--- config.mk ---
export PLATFORM = ihp-sg13g2
export DESIGN_NAME = sysid_regs
export DESIGN_NICKNAME = d
export VERILOG_FILES = /design/src/rtl/sysid_regs_pkg.sv /design/src/rtl/sysid_uptime.sv /design/src/rtl/sysid_regs.sv
export SDC_FILE = /design/constraint.sdc
export NUM_CORES = 1
export LEC_CHECK = 0
export BUFFER_PORTS_ARGS = -buffer_cell sg13g2_buf_2
export CORE_ASPECT_RATIO = 0.8
export CORE_UTILIZATION = 60
export CTS_CLUSTER_SIZE = 5
export DETAILED_ROUTE_END_ITERATION = 8
export GPL_TIMING_DRIVEN = 0
export PLACE_DENSITY = 0.91
export SYNTH_ARGS = -nofsm -noshare
export SYNTH_HDL_FRONTEND = slang
export SYNTH_SLANG_ARGS = --single-unit
export TNS_END_PERCENT = 5
--- constraint.sdc ---
create_clock -name clk -period 14.04 [get_ports clk]
set_input_delay 1.404 -clock clk [delete_from_list [all_inputs] [get_ports clk]]
set_output_delay 1.404 -clock clk [all_outputs]
set_load 0.01 [all_outputs]
--- src/rtl/sysid_regs_pkg.sv ---
// Shared constants and helpers for the system-identification register slave:
// word addresses, CONTROL bit positions, CAPS field layout and byte-lane merge.
package sysid_regs_pkg;

    localparam int ADDR_ID        = 0;
    localparam int ADDR_TIMESTAMP = 1;
    localparam int ADDR_VERSION   = 2;
    localparam int ADDR_CAPS      = 3;
    localparam int ADDR_SCRATCH   = 4;
    localparam int ADDR_UPTIME_LO = 5;
    localparam int ADDR_UPTIME_HI = 6;
    localparam int ADDR_CONTROL   = 7;
    localparam int ADDR_USER0     = 8;

    localparam int CTRL_CLEAR  = 0;
    localparam int CTRL_FREEZE = 1;

    localparam logic [31:0] UNMAPPED_VALUE = 32'h0;

    localparam int CAPS_NUM_USER_LSB = 0;
    localparam int CAPS_HB_LSB       = 8;
    localparam int CAPS_FIELD_W      = 8;

    function automatic logic [31:0] caps_word(input int num_user, input int hb_div);
        logic [31:0] w;
        w = 32'h0;
        w[CAPS_NUM_USER_LSB +: CAPS_FIELD_W] = 8'(num_user);
        w[CAPS_HB_LSB +: CAPS_FIELD_W]       = 8'(hb_div != 0);
        return w;
    endfunction

    function automatic logic [31:0] merge_bytes(input logic [31:0] old_word,
                                                input logic [31:0] new_word,
                                                input logic [3:0]  be);
        logic [31:0] m;
        m = old_word;
        for (int b = 0; b < 4; b++) begin
            if (be[b]) begin
                m[8*b +: 8] = new_word[8*b +: 8];
            end
        end
        return m;
    endfunction

endpackage

--- src/rtl/sysid_uptime.sv ---
// 64-bit free-running uptime counter with freeze, synchronous clear and a
// high-word shadow captured whenever the low word is read, so a lo-then-hi
// read pair always describes the same instant.
module sysid_uptime
    import sysid_regs_pkg::*;
(
    input  logic        clk,
    input  logic        reset,
    input  logic        clear,
    input  logic        freeze,
    input  logic        snap,
    output logic [63:0] uptime,
    output logic [31:0] hi_shadow
);

    logic [63:0] count;

    // Counter: clear takes priority over both increment and wrap.
    always_ff @(posedge clk or posedge reset) begin
        if (reset) begin
            count <= 64'h0;
        end else if (clear) begin
            count <= 64'h0;
        end else if (!freeze) begin
            count <= count + 64'd1;
        end
    end

    // Shadow latches the live high word on a low-word read; clear zeroes it too.
    always_ff @(posedge clk or posedge reset) begin
        if (reset) begin
            hi_shadow <= 32'h0;
        end else if (clear) begin
            hi_shadow <= 32'h0;
        end else if (snap) begin
            hi_shadow <= count[63:32];
        end
    end

    assign uptime = count;

endmodule

--- src/rtl/sysid_regs.sv ---
// Avalon-MM system-identification and housekeeping slave. Constant ID words,
// a byte-enabled scratch register, a 64-bit uptime counter with coherent
// snapshot, sampled user status words and a heartbeat square wave.
// Fixed one-cycle read latency, no waitrequest.
module sysid_regs
    import sysid_regs_pkg::*;
#(
    parameter logic [31:0] SYSTEM_ID = 32'd1193057379,
    parameter logic [31:0] TIMESTAMP = 32'd1330643110,
    parameter logic [31:0] VERSION   = 32'h0002_0000,
    parameter int          NUM_USER  = 4,
    parameter int          ADDR_W    = 4,
    parameter int          HB_DIV    = 50_000_000
)
(
    input  logic                clk,
    input  logic                reset,
    input  logic [ADDR_W-1:0]   address,
    input  logic                read,
    input  logic                write,
    input  logic [31:0]         writedata,
    input  logic [3:0]          byteenable,
    output logic [31:0]         readdata,
    output logic                readdatavalid,
    input  logic [(NUM_USER > 0 ? 32*NUM_USER : 32)-1:0] user_status,
    output logic                heartbeat
);

    // A zero-word user bank still keeps one (never addressed) sample register.
    localparam int NU_W = (NUM_USER > 0) ? NUM_USER : 1;
    localparam int HB_W = (HB_DIV > 1) ? $clog2(HB_DIV) : 1;
    localparam logic [HB_W-1:0]  HB_LAST   = HB_W'(HB_DIV - 1);
    localparam logic [31:0]      CAPS_WORD = caps_word(NUM_USER, HB_DIV);

    logic [31:0]     addr_full;
    logic [31:0]     scratch;
    logic            freeze;
    logic [31:0]     ctrl_word;
    logic [31:0]     user_q [NU_W];
    logic [31:0]     rd_mux;
    logic            wr_scratch;
    logic            wr_ctrl;
    logic            clear_req;
    logic            snap_req;
    logic [63:0]     uptime;
    logic [31:0]     hi_shadow;
    logic [HB_W-1:0] hb_div;

    assign addr_full  = 32'(address);
    assign wr_scratch = write && (addr_full == 32'(ADDR_SCRATCH));
    assign wr_ctrl    = write && (addr_full == 32'(ADDR_CONTROL));
    // The clear bit is not stored; it acts as a one-shot on the write edge.
    assign clear_req  = wr_ctrl && byteenable[0] && writedata[CTRL_CLEAR];
    assign snap_req   = read && (addr_full == 32'(ADDR_UPTIME_LO));

    sysid_uptime u_uptime (
        .clk       (clk),
        .reset     (reset),
        .clear     (clear_req),
        .freeze    (freeze),
        .snap      (snap_req),
        .uptime    (uptime),
        .hi_shadow (hi_shadow)
    );

    // Scratch register, written per byte lane.
    always_ff @(posedge clk or posedge reset) begin
        if (reset) begin
            scratch <= 32'h0;
        end else if (wr_scratch) begin
            scratch <= merge_bytes(scratch, writedata, byteenable);
        end
    end

    // Freeze is the only stored CONTROL bit; it lives in byte lane 0.
    always_ff @(posedge clk or posedge reset) begin
        if (reset) begin
            freeze <= 1'b0;
        end else if (wr_ctrl && byteenable[0]) begin
            freeze <= writedata[CTRL_FREEZE];
        end
    end

    // CONTROL readback: clear always reads 0, upper bits reserved as 0.
    always_comb begin
        ctrl_word              = 32'h0;
        ctrl_word[CTRL_FREEZE] = freeze;
    end

    // User status words are resampled every cycle.
    always_ff @(posedge clk or posedge reset) begin
        if (reset) begin
            for (int k = 0; k < NU_W; k++) begin
                user_q[k] <= 32'h0;
            end
        end else begin
            for (int k = 0; k < NU_W; k++) begin
                user_q[k] <= user_status[32*k +: 32];
            end
        end
    end

    // Read mux works from current (pre-write) register contents.
    always_comb begin
        rd_mux = UNMAPPED_VALUE;
        case (addr_full)
            32'(ADDR_ID):        rd_mux = SYSTEM_ID;
            32'(ADDR_TIMESTAMP): rd_mux = TIMESTAMP;
            32'(ADDR_VERSION):   rd_mux = VERSION;
            32'(ADDR_CAPS):      rd_mux = CAPS_WORD;
            32'(ADDR_SCRATCH):   rd_mux = scratch;
            32'(ADDR_UPTIME_LO): rd_mux = uptime[31:0];
            32'(ADDR_UPTIME_HI): rd_mux = hi_shadow;
            32'(ADDR_CONTROL):   rd_mux = ctrl_word;
            default: begin
                for (int k = 0; k < NUM_USER; k++) begin
                    if (addr_full == 32'(ADDR_USER0 + k)) begin
                        rd_mux = user_q[k];
                    end
                end
            end
        endcase
    end

    // Read response register: one-cycle latency, data held between responses.
    always_ff @(posedge clk or posedge reset) begin
        if (reset) begin
            readdata      <= 32'h0;
            readdatavalid <= 1'b0;
        end else begin
            readdatavalid <= read;
            if (read) begin
                readdata <= rd_mux;
            end
        end
    end

    // Heartbeat divider: toggles the output each time it wraps past HB_DIV-1.
    always_ff @(posedge clk or posedge reset) begin
        if (reset) begin
            hb_div    <= '0;
            heartbeat <= 1'b0;
        end else if (hb_div == HB_LAST) begin
            hb_div    <= '0;
            heartbeat <= ~heartbeat;
        end else begin
            hb_div    <= hb_div + HB_W'(1);
        end
    end

endmodule

--- ihp-sg13g2_excerpts/config.mk ---
# Excerpt of ihp-sg13g2/config.mk
# A value set with ?= is a default, which the design's own settings replace.
export DONT_USE_CELLS += \
sg13g2_lgcp_1 \
sg13g2_sighold \
sg13g2_slgcp_1 \
sg13g2_dfrbp_2
export CORE_MARGIN ?= 17.5
export PLACE_DENSITY ?= 0.65
export MIN_ROUTING_LAYER    ?= Metal2
export MAX_ROUTING_LAYER    ?= Metal5
--- ihp-sg13g2_excerpts/tech.lef ---
# Excerpt of ihp-sg13g2/lef/sg13g2_tech.lef
LAYER Metal1
  TYPE ROUTING ;
  DIRECTION HORIZONTAL ;
  PITCH 0.42 ;
  WIDTH 0.16 ;
END Metal1
LAYER Metal2
  TYPE ROUTING ;
  DIRECTION VERTICAL ;
  PITCH 0.48 ;
  WIDTH 0.20 ;
END Metal2
LAYER Metal3
  TYPE ROUTING ;
  DIRECTION HORIZONTAL ;
  PITCH 0.42 ;
  WIDTH 0.20 ;
END Metal3
LAYER Metal4
  TYPE ROUTING ;
  DIRECTION VERTICAL ;
  PITCH 0.48 ;
  WIDTH 0.20 ;
END Metal4
LAYER Metal5
  TYPE ROUTING ;
  DIRECTION HORIZONTAL ;
  PITCH 0.42 ;
  WIDTH 0.20 ;
END Metal5
# Excerpt of ihp-sg13g2/lef/sg13g2_stdcell.lef
SITE CoreSite
  CLASS CORE ;
  SIZE 0.48 BY 3.78 ;
END CoreSite
--- ihp-sg13g2_excerpts/setRC.tcl ---
# Excerpt of ihp-sg13g2/setRC.tcl
# Resistance in kohm and capacitance in pF, per um of wire. Final timing uses extracted values instead.
set_layer_rc -layer Metal2 -resistance 2.53519E-03 -capacitance 1.69121E-04
set_layer_rc -layer Metal3 -resistance 1.54329E-03 -capacitance 1.82832E-04
set_layer_rc -layer Metal4 -resistance 6.31424E-04 -capacitance 1.66454E-04
set_layer_rc -layer Metal5 -resistance 6.84051E-04 -capacitance 8.57431E-05
set_wire_rc -signal -resistance 2.07259E-03 -capacitance 1.73072E-04
set_wire_rc -clock -resistance 2.48603E-03 -capacitance 1.44812E-04
--- ihp-sg13g2_excerpts/cells.lib ---
/* Parts of the Liberty data used for synthesis and timing (excerpt, values as in the source). It
   holds, for a selection of cell families, the type with the most instances after synthesis (run
   1). Some cells of the worst setup path after synthesis (run 1) are included. Delay tables are
   given for some arcs of that path. Where several tables fit an arc's edges, the slowest sets its
   delay; tables that set no delay on this path are left out. The other tables are samples, cut to
   their first index points. Other cells, attributes and tables are omitted. */
/* ihp-sg13g2/lib/sg13g2_stdcell_typ_1p20V_25C.lib */
library (sg13g2_stdcell_typ_1p20V_25C) {
  delay_model : table_lookup;
  capacitive_load_unit (1,pf);
  leakage_power_unit : "1pW";
  time_unit : "1ns";
  voltage_unit : "1V";
  nom_temperature : 25;
  nom_voltage : 1.2;
  operating_conditions (sg13g2_stdcell_typ_1p20V_25C) {
    process : 1;
    temperature : 25;
    voltage : 1.2;
  }
  lu_table_template (TIMING_DELAY_7x7ds1) {
    variable_1 : input_net_transition;
    variable_2 : total_output_net_capacitance;
  }
  power_lut_template (passive_POWER_7x1ds1) {
    variable_1 : input_transition_time;
  }
  cell (sg13g2_a22oi_1) {
    area : 10.8486;
    cell_leakage_power : 138.865;
    pin (Y) {
      direction : "output";
      function : "!((A1*A2)+(B1*B2))";
    }
    pin (A1) {
      direction : "input";
      capacitance : 0.00310361;
    }
    pin (A2) {
      direction : "input";
      capacitance : 0.00309569;
    }
    pin (B1) {
      direction : "input";
      capacitance : 0.00303787;
    }
    pin (B2) {
      direction : "input";
      capacitance : 0.00301539;
    }
  }
  cell (sg13g2_buf_1) {
    area : 7.2576;
    cell_leakage_power : 110.317;
    pin (X) {
      direction : "output";
      function : "A";
    }
    pin (A) {
      direction : "input";
      capacitance : 0.00226339;
    }
  }
  cell (sg13g2_buf_2) {
    area : 9.072;
    pin (X) {
      direction : "output";
      function : "A";
      timing () {
        related_pin : "A";
        timing_sense : positive_unate;
        timing_type : combinational;
        cell_rise (TIMING_DELAY_7x7ds1) {
          index_1 ("0.0186, 0.0966, 0.174, 0.3294, 0.6408, 1.263, 2.5074");
          index_2 ("0.001, 0.0468, 0.078, 0.1296, 0.216, 0.36, 0.6");
          values ( \
            "0.0560683, 0.126202, 0.169967, 0.241918, 0.362315, 0.562233, 0.895548", \
            "0.0935084, 0.164723, 0.20844, 0.280341, 0.400506, 0.601202, 0.934418", \
            "0.117733, 0.190429, 0.234213, 0.306203, 0.42641, 0.626761, 0.960431", \
            "0.152792, 0.229717, 0.272788, 0.344359, 0.46425, 0.664215, 0.997503", \
            "0.200937, 0.287749, 0.330368, 0.401223, 0.520785, 0.719891, 1.05289", \
            "0.26609, 0.368462, 0.411913, 0.48229, 0.601108, 0.800279, 1.13212", \
            "0.354724, 0.48041, 0.528316, 0.600564, 0.719995, 0.917843, 1.24889" \
          );
        }
      }
    }
    pin (A) {
      direction : "input";
      capacitance : 0.00261926;
    }
  }
  cell (sg13g2_dfrbpq_1) {
    area : 48.9888;
    cell_leakage_power : 510.516;
    pin (Q) {
      direction : "output";
      function : "IQ";
    }
    pin (CLK) {
      direction : "input";
      capacitance : 0.00276968;
      internal_power () {
        rise_power (passive_POWER_7x1ds1) {
          index_1 ("0.0186, 0.0966");
          values ( \
            "0.0110468, 0.0106605" \
          );
        }
      }
    }
    pin (D) {
      direction : "input";
      capacitance : 0.00141962;
    }
    pin (RESET_B) {
      direction : "input";
      capacitance : 0.00508666;
    }
    ff (IQ,IQN) {
      clear : "RESET_B'";
      clocked_on : "CLK";
      next_state : "D";
    }
  }
  cell (sg13g2_mux2_1) {
    area : 18.144;
    cell_leakage_power : 246.339;
    pin (X) {
      direction : "output";
      function : "(!S*A0)+(S*A1)";
      timing () {
        related_pin : "S";
        timing_sense : negative_unate;
        timing_type : combinational;
        when : "(A0 * !A1)";
        cell_fall (TIMING_DELAY_7x7ds1) {
          index_1 ("0.0186, 0.0966, 0.174, 0.3294, 0.6408, 1.263, 2.5074");
          index_2 ("0.001, 0.0234, 0.039, 0.0648, 0.108, 0.18, 0.3");
          values ( \
            "0.138607, 0.204684, 0.240811, 0.299048, 0.395457, 0.555442, 0.821987", \
            "0.171992, 0.237997, 0.274246, 0.332492, 0.428918, 0.58914, 0.855724", \
            "0.193266, 0.259153, 0.295551, 0.353757, 0.450214, 0.610351, 0.876965", \
            "0.223782, 0.289763, 0.326061, 0.384371, 0.480781, 0.640974, 0.90745", \
            "0.268417, 0.334422, 0.370815, 0.429111, 0.525507, 0.685743, 0.952196", \
            "0.330238, 0.396961, 0.433315, 0.491585, 0.588106, 0.748273, 1.01484", \
            "0.412935, 0.481315, 0.517845, 0.576458, 0.672935, 0.833431, 1.0999" \
          );
        }
      }
    }
    pin (A0) {
      direction : "input";
      capacitance : 0.00278055;
    }
    pin (A1) {
      direction : "input";
      capacitance : 0.00288461;
    }
    pin (S) {
      direction : "input";
      capacitance : 0.00505031;
    }
  }
  cell (sg13g2_nand2_1) {
    area : 7.2576;
    cell_leakage_power : 81.2456;
    pin (Y) {
      direction : "output";
      function : "!(A*B)";
    }
    pin (A) {
      direction : "input";
      capacitance : 0.00288593;
    }
    pin (B) {
      direction : "input";
      capacitance : 0.00297812;
    }
  }
  cell (sg13g2_nor2b_1) {
    area : 9.072;
    pin (Y) {
      direction : "output";
      function : "!(A+!B_N)";
      timing () {
        related_pin : "B_N";
        timing_sense : positive_unate;
        timing_type : combinational;
        cell_rise (TIMING_DELAY_7x7ds1) {
          index_1 ("0.0186, 0.0966, 0.174, 0.3294, 0.6408, 1.263, 2.5074");
          index_2 ("0.001, 0.0234, 0.039, 0.0648, 0.108, 0.18, 0.3");
          values ( \
            "0.0718906, 0.203199, 0.292994, 0.441362, 0.689935, 1.10338, 1.79305", \
            "0.105429, 0.236985, 0.327056, 0.475574, 0.724119, 1.13847, 1.82787", \
            "0.126989, 0.258726, 0.348764, 0.49739, 0.746092, 1.15988, 1.85035", \
            "0.15766, 0.290193, 0.380441, 0.529099, 0.777586, 1.19165, 1.88131", \
            "0.199678, 0.335331, 0.425212, 0.574097, 0.822785, 1.23694, 1.92687", \
            "0.257633, 0.399417, 0.489182, 0.638048, 0.887326, 1.3009, 1.99071", \
            "0.33249, 0.488753, 0.578974, 0.728364, 0.977157, 1.39116, 2.08124" \
          );
        }
      }
    }
    pin (A) {
      direction : "input";
      capacitance : 0.00292348;
    }
    pin (B_N) {
      direction : "input";
      capacitance : 0.00226593;
    }
  }
}
Cells and area after synthesis (run 1), for the excerpt's cell types
- cells by type (cell type ; count ; total area (µm²)):
    dfrbpq_1 ; 317 ; 15529.4
    nand2_1 ; 113 ; 820.1
    a22oi_1 ; 95 ; 1030.6
    buf_1 ; 92 ; 667.7
    mux2_1 ; 71 ; 1288.2
    nor2b_1 ; 9 ; 81.6
    buf_2 ; 6 ; 54.4
    types not in the excerpt (24) ; 500 ; 4946.1
    total ; 1203 ; 24418.2

Cell delays on the worst setup path before layout (run 1)
OpenSTA, ideal clock, no wires.
- path kind: input port to flip-flop
- arrival at the input port: 1.4040 ns
- arc by arc (cell type ; timing arc ; transitions ; input slew (ns) ; fanout ; output load (pF) ; arc delay (ns)):
    buf_2 ; A to X ; rise to rise ; 0.0000 ; 9 ; 0.0252 ; 0.0840
    nor2b_1 ; B_N to Y ; rise to rise ; 0.0615 ; 1 ; 0.0027 ; 0.1001
    buf_2 ; A to X ; rise to rise ; 0.0416 ; 8 ; 0.0226 ; 0.1004
    and4_1 ; D to X ; rise to rise ; 0.0577 ; 1 ; 0.0023 ; 0.1585
    buf_1 ; A to X ; rise to rise ; 0.0365 ; 2 ; 0.0068 ; 0.0745
    nor2_1 ; B to Y ; rise to fall ; 0.0386 ; 2 ; 0.0048 ; 0.0373
    buf_1 ; A to X ; fall to fall ; 0.0386 ; 10 ; 0.0295 ; 0.1304
    nor4_1 ; C to Y ; fall to rise ; 0.0982 ; 2 ; 0.0078 ; 0.2036
    mux2_1 ; S to X ; rise to fall ; 0.1952 ; 1 ; 0.0014 ; 0.1987
- data arrival time: 2.4916 ns
- required time: 13.9182 ns
- setup slack: 11.4267 ns

==> results.md, run 1 <==
* Status: finished, violations left
* Failing checks: max-fanout violations
* Final cell count without fillers at 1602
* DRT iter0 DRCs at 1346
* Multi-input gate area at 0.007900 mm^2
* Vias per cell at a little over 8
* Worst skew pair latency at 0.40 ns
* Cell Pwr Density at 88.05 mW/mm^2
* Max cap viols at 0
* Grt Metal2 use at 0.4261
* Tot GR Track Use at 0.1765
* Total wire length at 76280 um
* Metal3 Resource Use GR at 0.2556
* Post-synthesis sequential area ratio at 0.6360
* Syn_nets at 1375
* Total die area at 0.05614 mm^2
* # diodes at 0
* Clock slew at reported path FFs at 0.02 ns
* Number of global-route vias before repair at 12350
* Total power at 2.709 mW
* Port bufs at 203
* Fraction of layout cells with a size suffix above 1 at 0.1879
* Max VDD drop at roughly 0.7 mV
* Cells after Synth at 1203
* Worst reg2reg endpoint: u_uptime.uptime[33]
* Post-cts repair resize count at 0
* Util after Layout at 0.7693
* Reg-to-reg setup timing slack at ~12 ns
* Final critical-path share of the clock period at 0.2377
* Worst Setup Start Kind: primary input
* DRC Markers at 0
* CTS Buf Count at 81
* WHS Path Cells at 1
* RePlAce Congestion at 0.5953
* Mapped cell area at 0.02442 mm^2
* Slew @ Worst Pin at 0.5954 ns
* Yosys top cell area share at 0.6360
* Metal4 Resource Use GR at 0.04116
* Synthesis Warnings at 1
* Period minus WS final at 3.337 ns
* GRT busiest layer: Metal2
* Placed Area at 0.02709 mm^2
* Most frequent cells in the layout: dfrbpq_1 (317), buf_2 (209), buf_1 (206), nand2_1 (113), a22oi_1 (95)
* Post-route setup TNS at 0 ns
* Hold crit path type: flop to flop
* WP data arrival at 3.61 ns
* FMAX at roughly 300 MHz
* Min-delay src: hb_div[6]
* Die X at 260.6 um
* Slew headroom at 0.7625
* Postcts setup bufs at 0
* Synth-to-Final Area Change at 25.98%
* Yosys top cell by area: dfrbpq_1
* CP Max Fanout at 8
* DP Cell Count at about 1500
* Die Y at 215.5 um
* Initial core utilization at 0.6106
* Clock skew at 0.008926 ns
* Fillers at roughly 1200
* CP endpoint kind: flop
* FF/Latch Area at about 0.016 mm^2
* Final HPWL DP at 49250 um
* Final hold vios at 0
* Slew Limit Fails at 0
* Cts hold-fix bufs at 0
* Routed WL per cell at 47.62 um
* Max clock buf depth at 3
* Num rows at 47
* R2R Path Start: u_uptime.uptime[2]
* Top_reg_cell synth: dfrbpq_1
* Crit path required time at between 10 and 15 ns
* Placeable Area at 0.03999 mm^2
* Tapcells at 0
* Initial antenna violation count at 0
* Setup repair after global routing missed its margin: false
* Most common cell after layout, fill and taps aside: dfrbpq_1
* Largest cells by area after synthesis: dfrbpq_1 (64%), mux2_1 (5.3%), a22oi_1 (4.2%)
* Nets at roughly 1800
* First-pass GRT wire length at 108200 um
* Clock root buffer: buf_8
* GRT overflow at 0
* Avg Inst Size Synth at 20.30 um^2
* Setup Crit Path Kind: primary input to flop
* Synth cell types at 31
* Largest net degree at the start of global routing at 17
* Post-DRT Antenna Nets at 0
* Via Count at 12970
* H-Tree Depth at 4
* DR pass1 iterations at 5
* CTS tree: done
* Reg2reg path depth at 7
* Sinks on Clock Net at between 300 and 400
* Leak Pwr at 900.9 nW
* Io pins at 206
* #FFs+latches synth at 317
* Final setup violation count at 0
* Max-fanout violation count at 1
* Worst Hold Path EP: hb_div[6]
* Fin area at 0.03077 mm^2
[synth_stat cells, types with 21 or more instances]
cell,number
dfrbpq_1,317
buf_1,92
a22oi_1,95
xor2_1,22
nand3_1,36
or2_1,21
inv_1,26
o21ai_1,28
a21oi_1,69
mux2_1,71
and2_1,50
nand4_1,62
nand2_1,113
xnor2_1,22
nor2_1,69
[where the power goes]
| part | internal (mW) | switching (mW) |
|---|---|---|
| Clock | 0.836 | 0.358 |
| Combinational | 0.0671 | 0.0927 |
| Sequential | 1.31 | 0.0462 |
[worst max-delay path, stage by stage]
cell and delay, ns:
buf_2 0.07, buf_1 0.18, and2_1 0.16, buf_1 0.15
and2_1 0.16, buf_1 0.21, buf_1 0.37, buf_1 0.22
buf_1 0.31, a22oi_1 0.20, nand4_1 0.08, and2_1 0.11
[worst max path at each step]
| stage | slack (ns) | from | depth (start not counted) | end |
|---|---|---|---|---|
| floorplan | 7.09 | reset | 1 | freeze |
| global placement | 5.41 | reset | 2 | scratch[14] |
| detailed placement | 10.54 | address[0] | 12 | readdata[24] |
| CTS | 10.79 | address[0] | 12 | readdata[10] |
| global route | 10.65 | address[0] | 12 | readdata[10] |
| finish | 10.70 | address[0] | 12 | readdata[24] |
[metal layers]
metal   share of wire  wire (um)
Metal2           0.43      32450
Metal3           0.41      31260
Metal4           0.15      11120
Metal5          0.019       1450
[sequential cells by signal, indices dropped and copies added, names as in the netlist]
signal	cells
readdatavalid	1
heartbeat	1
readdata	32
u_uptime.uptime	64
scratch	32
freeze	1
hb_div	26
user_q	128
u_uptime.hi_shadow	32
[per-stage QoR]
stage	hold slack [ns]	setup WS (ns)
after detailed placement	0.2681	10.54
after floorplan	0.2604	7.085
after global placement	0.2705	5.408
after global routing	0.2999	10.65
final	0.2828	10.70
after CTS	0.2841	10.79
[cell type report]
| cell class | count | share of cell area |
|---|---|---|
| Buffer | 105 | 0.02766 |
| Clock buffer | 82 | 0.1195 |
| Inverter | 26 | 0.004600 |
| Multi-Input combinational cell | 755 | 0.2568 |
| Sequential cell | 317 | 0.5047 |
| Timing Repair Buffer | 317 | 0.08675 |
[logic make-up (layout without fill, tap and decap cells)]
family          after synthesis  in the layout  synth area share
mux                          71             71           0.05276
simple gates                443            443            0.1635
buf+inv                     131            530           0.04064
compound gates              197            197           0.08092
flops                       317            317            0.6360
xor+xnor                     44             44           0.02616
Note: power is estimated with default switching activity, not from simulation.
==> run 2: changes to the inputs <==
ABC_AREA = 1   (was unset)
CORE_UTILIZATION = 56   (was 60)
PLACE_DENSITY = 0.87   (was 0.91)
clock period = 3.2 ns   (was 14.04 ns; I/O delays follow)
==> results.md, run 2 <==
* Highest routed layer: Metal5 (unchanged)
* Worst skew pair latency at 0.40 ns (about the same)
* Clock skew at 0.01058 ns (was 0.008926 ns)
* RePlAce Congestion at 0.5957 (was 0.5953)
* Post-route setup TNS at 0 ns (unchanged)
* Fillers at 1332 (was 1238)
* FMAX at around 370 MHz
* Internal Pwr Total at 9.764 mW (was 2.211 mW)
* Fraction of layout cells with a size suffix above 1 at 0.1883 (was 0.1879)
* Most instantiated cells after synthesis: dfrbpq_1 (317), inv_1 (124), nand2_1 (97), a22oi_1 (93), nor2_1 (90) (was dfrbpq_1 (317), nand2_1 (113), a22oi_1 (95), buf_1 (92), mux2_1 (71))
* Slew headroom at 0.7935 (was 0.7625)
* Number of global-route vias before repair at 12160 (was 12350)
* Avg Inst Size Synth at 19.91 um^2 (was 20.30 um^2)
* Final HPWL DP at 47240 um (was 49250 um)
* Slew Limit Fails at 0 (unchanged)
* Final setup violation count at 0 (unchanged)
* DR pass1 iterations at 5 (unchanged)
* Status: finished, violations left (unchanged)
* Slew @ Worst Pin at 0.5177 ns (was 0.5954 ns)
* Via Count at 13100 (was 12970)
* Vias per cell at 7.757 (was 8.095)
* Max-fanout violation count at 1 (unchanged)
* Max clock buf depth at 3 (unchanged)
* Min-delay src: user_status[0] (was hb_div[6])
* Metal2 WL at 33620 um (was 32450 um)
* Total die area at 0.05773 mm^2 (was 0.05614 mm^2)
* Reg-to-reg setup timing slack at 0.52 ns (was 11.73 ns)
* Reg with most FFs: user_q (unchanged)
* First-pass GRT wire length at 104900 um (was 108200 um)
* Syn_nets at 1355 (was 1375)
* WHS Path Cells at 1 (unchanged)
* Comb pwr share at 0.063 (was 0.059)
* Hold Slack at 0.03016 ns (was 0.2828 ns)
* Tapcells at 0 (unchanged)
* CTS Buf Count at 81 (unchanged)
* Num rows at 48 (was 47)
* Cells after Synth at 1183 (was 1203)
* Total wire length at 78340 um (was 76280 um)
* Metal4 routed WL at 12190 um (was 11120 um)
* DRT iter0 DRCs at 1379 (was 1346)
* Leak Pwr at 962.0 nW (was 900.9 nW)
* Period minus WS final at 2.677 ns
* Initial core utilization at 0.5669 (was 0.6106)
* Synth cell types at 28 (was 31)
* #FFs+latches synth at 317 (unchanged)
* Total power at 11.94 mW (was 2.709 mW)
* DR WL Metal3 at 31480 um (was 31260 um)
* Worst Setup Start Kind: flop (was primary input)
* Tot GR Track Use at 0.1649 (was 0.1765)
* Final critical-path share of the clock period at 0.8366
* Cell Pwr Density at 375.9 mW/mm^2 (was 88.05 mW/mm^2)
* Sequential Power Share at 0.499 (was 0.500)
* # diodes at 0 (unchanged)
* Clock root buffer: buf_8 (unchanged)
* Most common cell after layout, fill and taps aside: dfrbpq_1 (unchanged)
* Net load switching power at 2.172 mW (was 0.4969 mW)
* Die X at 264.3 um (was 260.6 um)
* Initial antenna violation count at 0 (unchanged)
* Hold crit path type: primary input to flop (was flop to flop)
* Port bufs at 203 (unchanged)
* Postcts setup bufs at 0 (unchanged)
* GRT overflow at 0 (unchanged)
* Post-DRT Antenna Nets at 0 (unchanged)
* Reg2reg path depth at 13 (was 7)
* Nets at 1862 (was 1775)
* Net Sw Frac at 0.1819 (was 0.1834)
* WP data arrival at 2.95 ns (was 3.61 ns)
* Largest net degree at the start of global routing at 17 (unchanged)
* Synthesis Warnings at 1 (unchanged)
* Number of flip-flops in the largest register at 128 (unchanged)
* Io pins at 206 (unchanged)
* Routed WL per cell at 46.38 um (was 47.62 um)
* Failing checks: max-fanout violations (unchanged)
* Yosys top cell by area: dfrbpq_1 (unchanged)
* H-Tree Depth at 4 (unchanged)
* Clock Power Share at 0.439 (was 0.441)
* Worst Hold Path EP: user_q[96] (was hb_div[6])
* Max cap viols at 0 (unchanged)
* Worst reg2reg endpoint: u_uptime.uptime[61] (was u_uptime.uptime[33])
* Placeable Area at 0.04154 mm^2 (was 0.03999 mm^2)
* CTS tree: done (unchanged)
* Top_reg_cell synth: dfrbpq_1 (unchanged)
* Sinks on Clock Net at 317 (unchanged)
* Most frequent cells in the layout: dfrbpq_1 (317), buf_2 (203), buf_1 (154), inv_1 (123), dlygate4sd3_1 (119) (was dfrbpq_1 (317), buf_2 (209), buf_1 (206), nand2_1 (113), a22oi_1 (95))
* Max VDD drop at 18.69 mV (was 0.7147 mV)
* Post-synthesis sequential area ratio at 0.6595 (was 0.6360)
* Yosys top cell area share at 0.6595 (was 0.6360)
* Final hold vios at 0 (unchanged)
* Die Y at 218.4 um (was 215.5 um)
* Setup repair after global routing missed its margin: false (unchanged)
* CP Max Fanout at 5 (was 8)
* R2R Path Start: u_uptime.uptime[0] (was u_uptime.uptime[2])
* Synth-to-Final Area Change at 34.85% (was 25.98%)
* Mapped cell area at 0.02355 mm^2 (was 0.02442 mm^2)
* Crit path required time at 3.47 ns (was 14.32 ns)
* Largest cells by area after synthesis: dfrbpq_1 (66%), a22oi_1 (4.3%), mux2_1 (3.9%) (was dfrbpq_1 (64%), mux2_1 (5.3%), a22oi_1 (4.2%))
* CP endpoint kind: flop (unchanged)
* Clock slew at reported path FFs at 0.02 ns (about the same)
* Cell with the most instances after synthesis: dfrbpq_1 (unchanged)
* DRC Markers at 0 (unchanged)
* Setup Crit Path Kind: flop to flop (was primary input to flop)
[run 2: changes by cell type after synthesis, sizes merged, moves of 15 or more]
cell and change:
a221oi +22, and2 -42, buf -51, inv +100, mux2 -21, nand4 -28, nor2 +27, nor3 +45
o21ai +38, or2 -21, or3 -16, xnor2 -15, xor2 -19
[run 2: metal layers]
| metal | vias up | GRT usage |
|---|---|---|
| Metal5 | - | 0.004582 |
| Metal2 | 6124 | 0.3913 |
| Metal3 | 1470 | 0.2510 |
| Metal1 | 5389 | - |
| Metal4 | 118 | 0.02820 |
[run 2: final cells by class]
type | count | area [um^2] | area share
plain buffers | 54 | 406.4 | 0.01280
multi-input cells | 686 | 6926 | 0.2181
inverters | 126 | 694.9 | 0.02188
flip-flops and latches | 317 | 15530 | 0.4890
repair buffers | 424 | 4525 | 0.1425
clock buffers | 82 | 3676 | 0.1158
[run 2: stage by stage]
step / cells / util / setup slack, ns / cell area, um^2
2_1_floorplan: 1183 / - / 1.292 / 23560
3_3_place_gp: 1386 / 0.6114 / 0.6391 / 25400
3_5_place_dp: 1488 / 0.6292 / 0.6845 / 26140
4_1_cts: 1654 / 0.7507 / 0.7850 / 31190
5_1_grt: 1689 / 0.7645 / 0.4363 / 31760
6_report: 1689 / 0.7645 / 0.5229 / 31760
[run 2: repair_timing]
item	in CTS	in global routing
endpoints found under the hold margin	84	35
hold buffers	84	35
resized for setup	0	0
[run 2: power groups by stage]
stage | Combinational, mW | Clock, mW | Sequential [mW]
detailed placement | 0.582 | 0 | 5.95
finish | 0.750 | 5.24 | 5.95
global route | 0.787 | 5.35 | 5.97
global placement | 0.528 | 0 | 5.97
CTS | 0.673 | 5.12 | 5.93
floorplan | 0.311 | 0 | 5.91
[run 2: worst max path at each step]
stage,from,to,cells past startpoint
detailed placement,address[0],scratch[6],11
finish,u_uptime.uptime[0],u_uptime.uptime[61],13
CTS,u_uptime.uptime[0],u_uptime.uptime[45],13
global placement,reset,scratch[16],2
global route,u_uptime.uptime[0],u_uptime.uptime[45],13
floorplan,reset,freeze,1
[run 2: cell families (layout without fill, tap and decap cells)]
family | count (synthesis) | after routing | synth area share
compound gates | 239 | 239 | 0.1044
mux | 50 | 50 | 0.03853
flops | 317 | 317 | 0.6595
buf+inv | 180 | 686 | 0.04654
xor+xnor | 10 | 10 | 0.006164
simple gates | 387 | 387 | 0.1449
[run 2: worst max-delay path: stages (launching register included)]
cell,delay [ns]
dfrbpq_1,0.23
nand3_1,0.18
nor3_2,0.32
nand3_1,0.28
nor3_2,0.18
nand3_1,0.21
nor2_2,0.17
nand2_2,0.15
nor2_2,0.14
nand3_1,0.20
nor3_2,0.23
nand3_1,0.16
nand2_1,0.06
nor2_1,0.05
==> run 3: changes to the inputs <==
ABC_AREA = 0   (was 1)
CORE_UTILIZATION = 57   (was 56)
clock period = 2.75 ns   (was 3.2 ns; I/O delays follow)
==> results.md, run 3 (synthesized netlist as in run 1, its figures left out) <==
* Num rows at 48 (unchanged)
* Post-DRT Antenna Nets at 0 (unchanged)
* Clock root buffer: buf_8 (unchanged)
* Worst reg2reg endpoint: u_uptime.uptime[40] (was u_uptime.uptime[61])
* Tapcells at 0 (unchanged)
* Number of global-route vias before repair at 13030 (was 12160)
* Sinks on Clock Net at 317 (unchanged)
* Cts hold-fix bufs at 129 (was 84)
* Slew @ Worst Pin at 0.6303 ns (was 0.5177 ns)
* Final HPWL DP at 48060 um (was 47240 um)
* Reg-to-reg setup timing slack at 0.41 ns (was 0.52 ns)
* Reg with most FFs: user_q (unchanged)
* GRT overflow at 0 (unchanged)
* WP data arrival at 2.61 ns (was 2.95 ns)
* Failing checks: max-fanout violations (unchanged)
* Most frequent cells in the layout: dfrbpq_1 (317), buf_2 (209), buf_1 (205), dlygate4sd3_1 (129), nand2_1 (113) (was dfrbpq_1 (317), buf_2 (203), buf_1 (154), inv_1 (123), dlygate4sd3_1 (119))
* Reg2reg path depth at 10 (was 13)
* Placeable Area at 0.04189 mm^2 (was 0.04154 mm^2)
* Vias per cell at 7.919 (was 7.757)
* Worst Setup Start Kind: flop (unchanged)
* Largest net degree at the start of global routing at 17 (unchanged)
* Cell Pwr Density at 427.9 mW/mm^2 (was 375.9 mW/mm^2)
* Total power at 14.07 mW (was 11.94 mW)
* FMAX at 427.3 MHz (was 373.5 MHz)
* DRC Markers at 0 (unchanged)
* Final setup violation count at 0 (unchanged)
* Max clock buf depth at 3 (unchanged)
* Slew headroom at 0.7486 (was 0.7935)
* Total wire length at 84230 um (was 78340 um)
* Total die area at 0.05865 mm^2 (was 0.05773 mm^2)
* DRT iter0 DRCs at 1548 (was 1379)
* RePlAce Congestion at 0.5924 (was 0.5957)
* DR pass1 iterations at 5 (unchanged)
* Die X at 266.4 um (was 264.3 um)
* Crit path required time at 3.02 ns (was 3.47 ns)
* H-Tree Depth at 4 (unchanged)
* Hold crit path type: primary input to flop (unchanged)
* Most common cell after layout, fill and taps aside: dfrbpq_1 (unchanged)
* Io pins at 206 (unchanged)
* R2R Path Start: u_uptime.uptime[24] (was u_uptime.uptime[0])
* Postcts setup bufs at 0 (unchanged)
* Period minus WS final at 2.340 ns (was 2.677 ns)
* First-pass GRT wire length at 118000 um (was 104900 um)
* # diodes at 0 (unchanged)
* Clock skew at 0.01236 ns (was 0.01058 ns)
* Initial core utilization at 0.5830 (was 0.5669)
* Util after Layout at 0.7847 (was 0.7645)
* Fillers at 1233 (was 1332)
* CTS Buf Count at 81 (unchanged)
* Post-cts repair resize count at 0 (unchanged)
* CTS tree: done (unchanged)
* Nets at 1903 (was 1862)
* Status: finished, violations left (unchanged)
* Via Count at 13700 (was 13100)
* Setup Crit Path Kind: flop to flop (unchanged)
* CP endpoint kind: flop (unchanged)
* Port bufs at 203 (unchanged)
* Crit path from: u_uptime.uptime[24] (was u_uptime.uptime[0])
* Max VDD drop at 5.168 mV (was 18.69 mV)
* Post-route setup TNS at 0 ns (unchanged)
* Clock slew at reported path FFs at 0.03 ns (was 0.02 ns)
* CP Max Fanout at 8 (was 5)
* Routed WL per cell at 48.69 um (was 46.38 um)
* Leak Pwr at 936.0 nW (was 962.0 nW)
* WHS Path Cells at 2 (was 1)
* Final hold vios at 0 (unchanged)
* Max cap viols at 0 (unchanged)
* Die Y at 220.1 um (was 218.4 um)
* Synth-to-Final Area Change at 34.60% (was 34.85%)
* Fraction of layout cells with a size suffix above 1 at 0.1746 (was 0.1883)
* Worst skew pair latency at 0.41 ns (was 0.40 ns)
* Max-fanout violation count at 1 (unchanged)
* End point of the critical path: u_uptime.uptime[40] (was u_uptime.uptime[61])
* Initial antenna violation count at 0 (unchanged)
* Final critical-path share of the clock period at 0.8511 (was 0.8366)
* Tot GR Track Use at 0.1846 (was 0.1649)
* Number of flip-flops in the largest register at 128 (unchanged)
* Slew Limit Fails at 0 (unchanged)
* Setup repair after global routing missed its margin: false (unchanged)
-- run 3: changes by cell type in the layout (fill, tap and decap cells not counted), sizes merged, moves of 28 or more --
| cell | delta |
|---|---|
| o21ai | -38 |
| nand4 | +28 |
| inv | -100 |
| and2 | +42 |
| nor3 | -45 |
| buf | +62 |
-- run 3: stage by stage --
step,cell area [um^2],hold slack [ns],setup slack (ns),cells
after global routing,32870,0.02295,0.4003,1730
after floorplan,24430,0.2604,0.8873,1203
after global placement,26270,0.2708,0.2099,1406
final,32870,0.06133,0.4095,1730
after CTS,32870,0.04503,0.6063,1730
after detailed placement,27090,0.2742,0.4112,1519
-- run 3: how the worst min path moves through the flow --
| stage | start | to | slack (ns) |
|---|---|---|---|
| after floorplan | hb_div[6] | hb_div[6] | 0.26 |
| final | writedata[20] | scratch[20] | 0.06 |
| after global routing | writedata[20] | scratch[20] | 0.02 |
| after detailed placement | hb_div[6] | hb_div[6] | 0.27 |
| after global placement | hb_div[6] | hb_div[6] | 0.27 |
| after CTS | writedata[2] | scratch[2] | 0.05 |
-- run 3: final cells by class --
cell class              instances  area [um^2]  share of cell area
inverters                      26        147.0            0.004471
multi-input cells             755         7900              0.2403
flip-flops and latches        317        15530              0.4724
clock buffers                  82         3676              0.1118
repair buffers                445         4768              0.1451
plain buffers                 105        851.0             0.02589
-- run 3: report_power, final --
group	switching [mW]	total, mW	internal (mW)
Combinational	0.523	0.964	0.441
Sequential	0.245	6.92	6.68
Clock	1.91	6.18	4.27
-- run 3: layer usage --
layer	routed length, um	vias to the layer above	GRT usage
Metal3	32150	1454	0.2471
Metal4	14180	169	0.07537
Metal2	35970	6530	0.4356
Metal5	1924	-	0.01063
Metal1	-	5547	-
-- run 3: critical path: stages, from the launching register on --
cell and delay, ns:
dfrbpq_1 0.18, buf_1 0.21, nand4_1 0.29, nor4_1 0.28, buf_2 0.16, buf_1 0.22
nand2_2 0.17, buf_2 0.14, buf_1 0.18, nor3_1 0.20, mux2_1 0.20
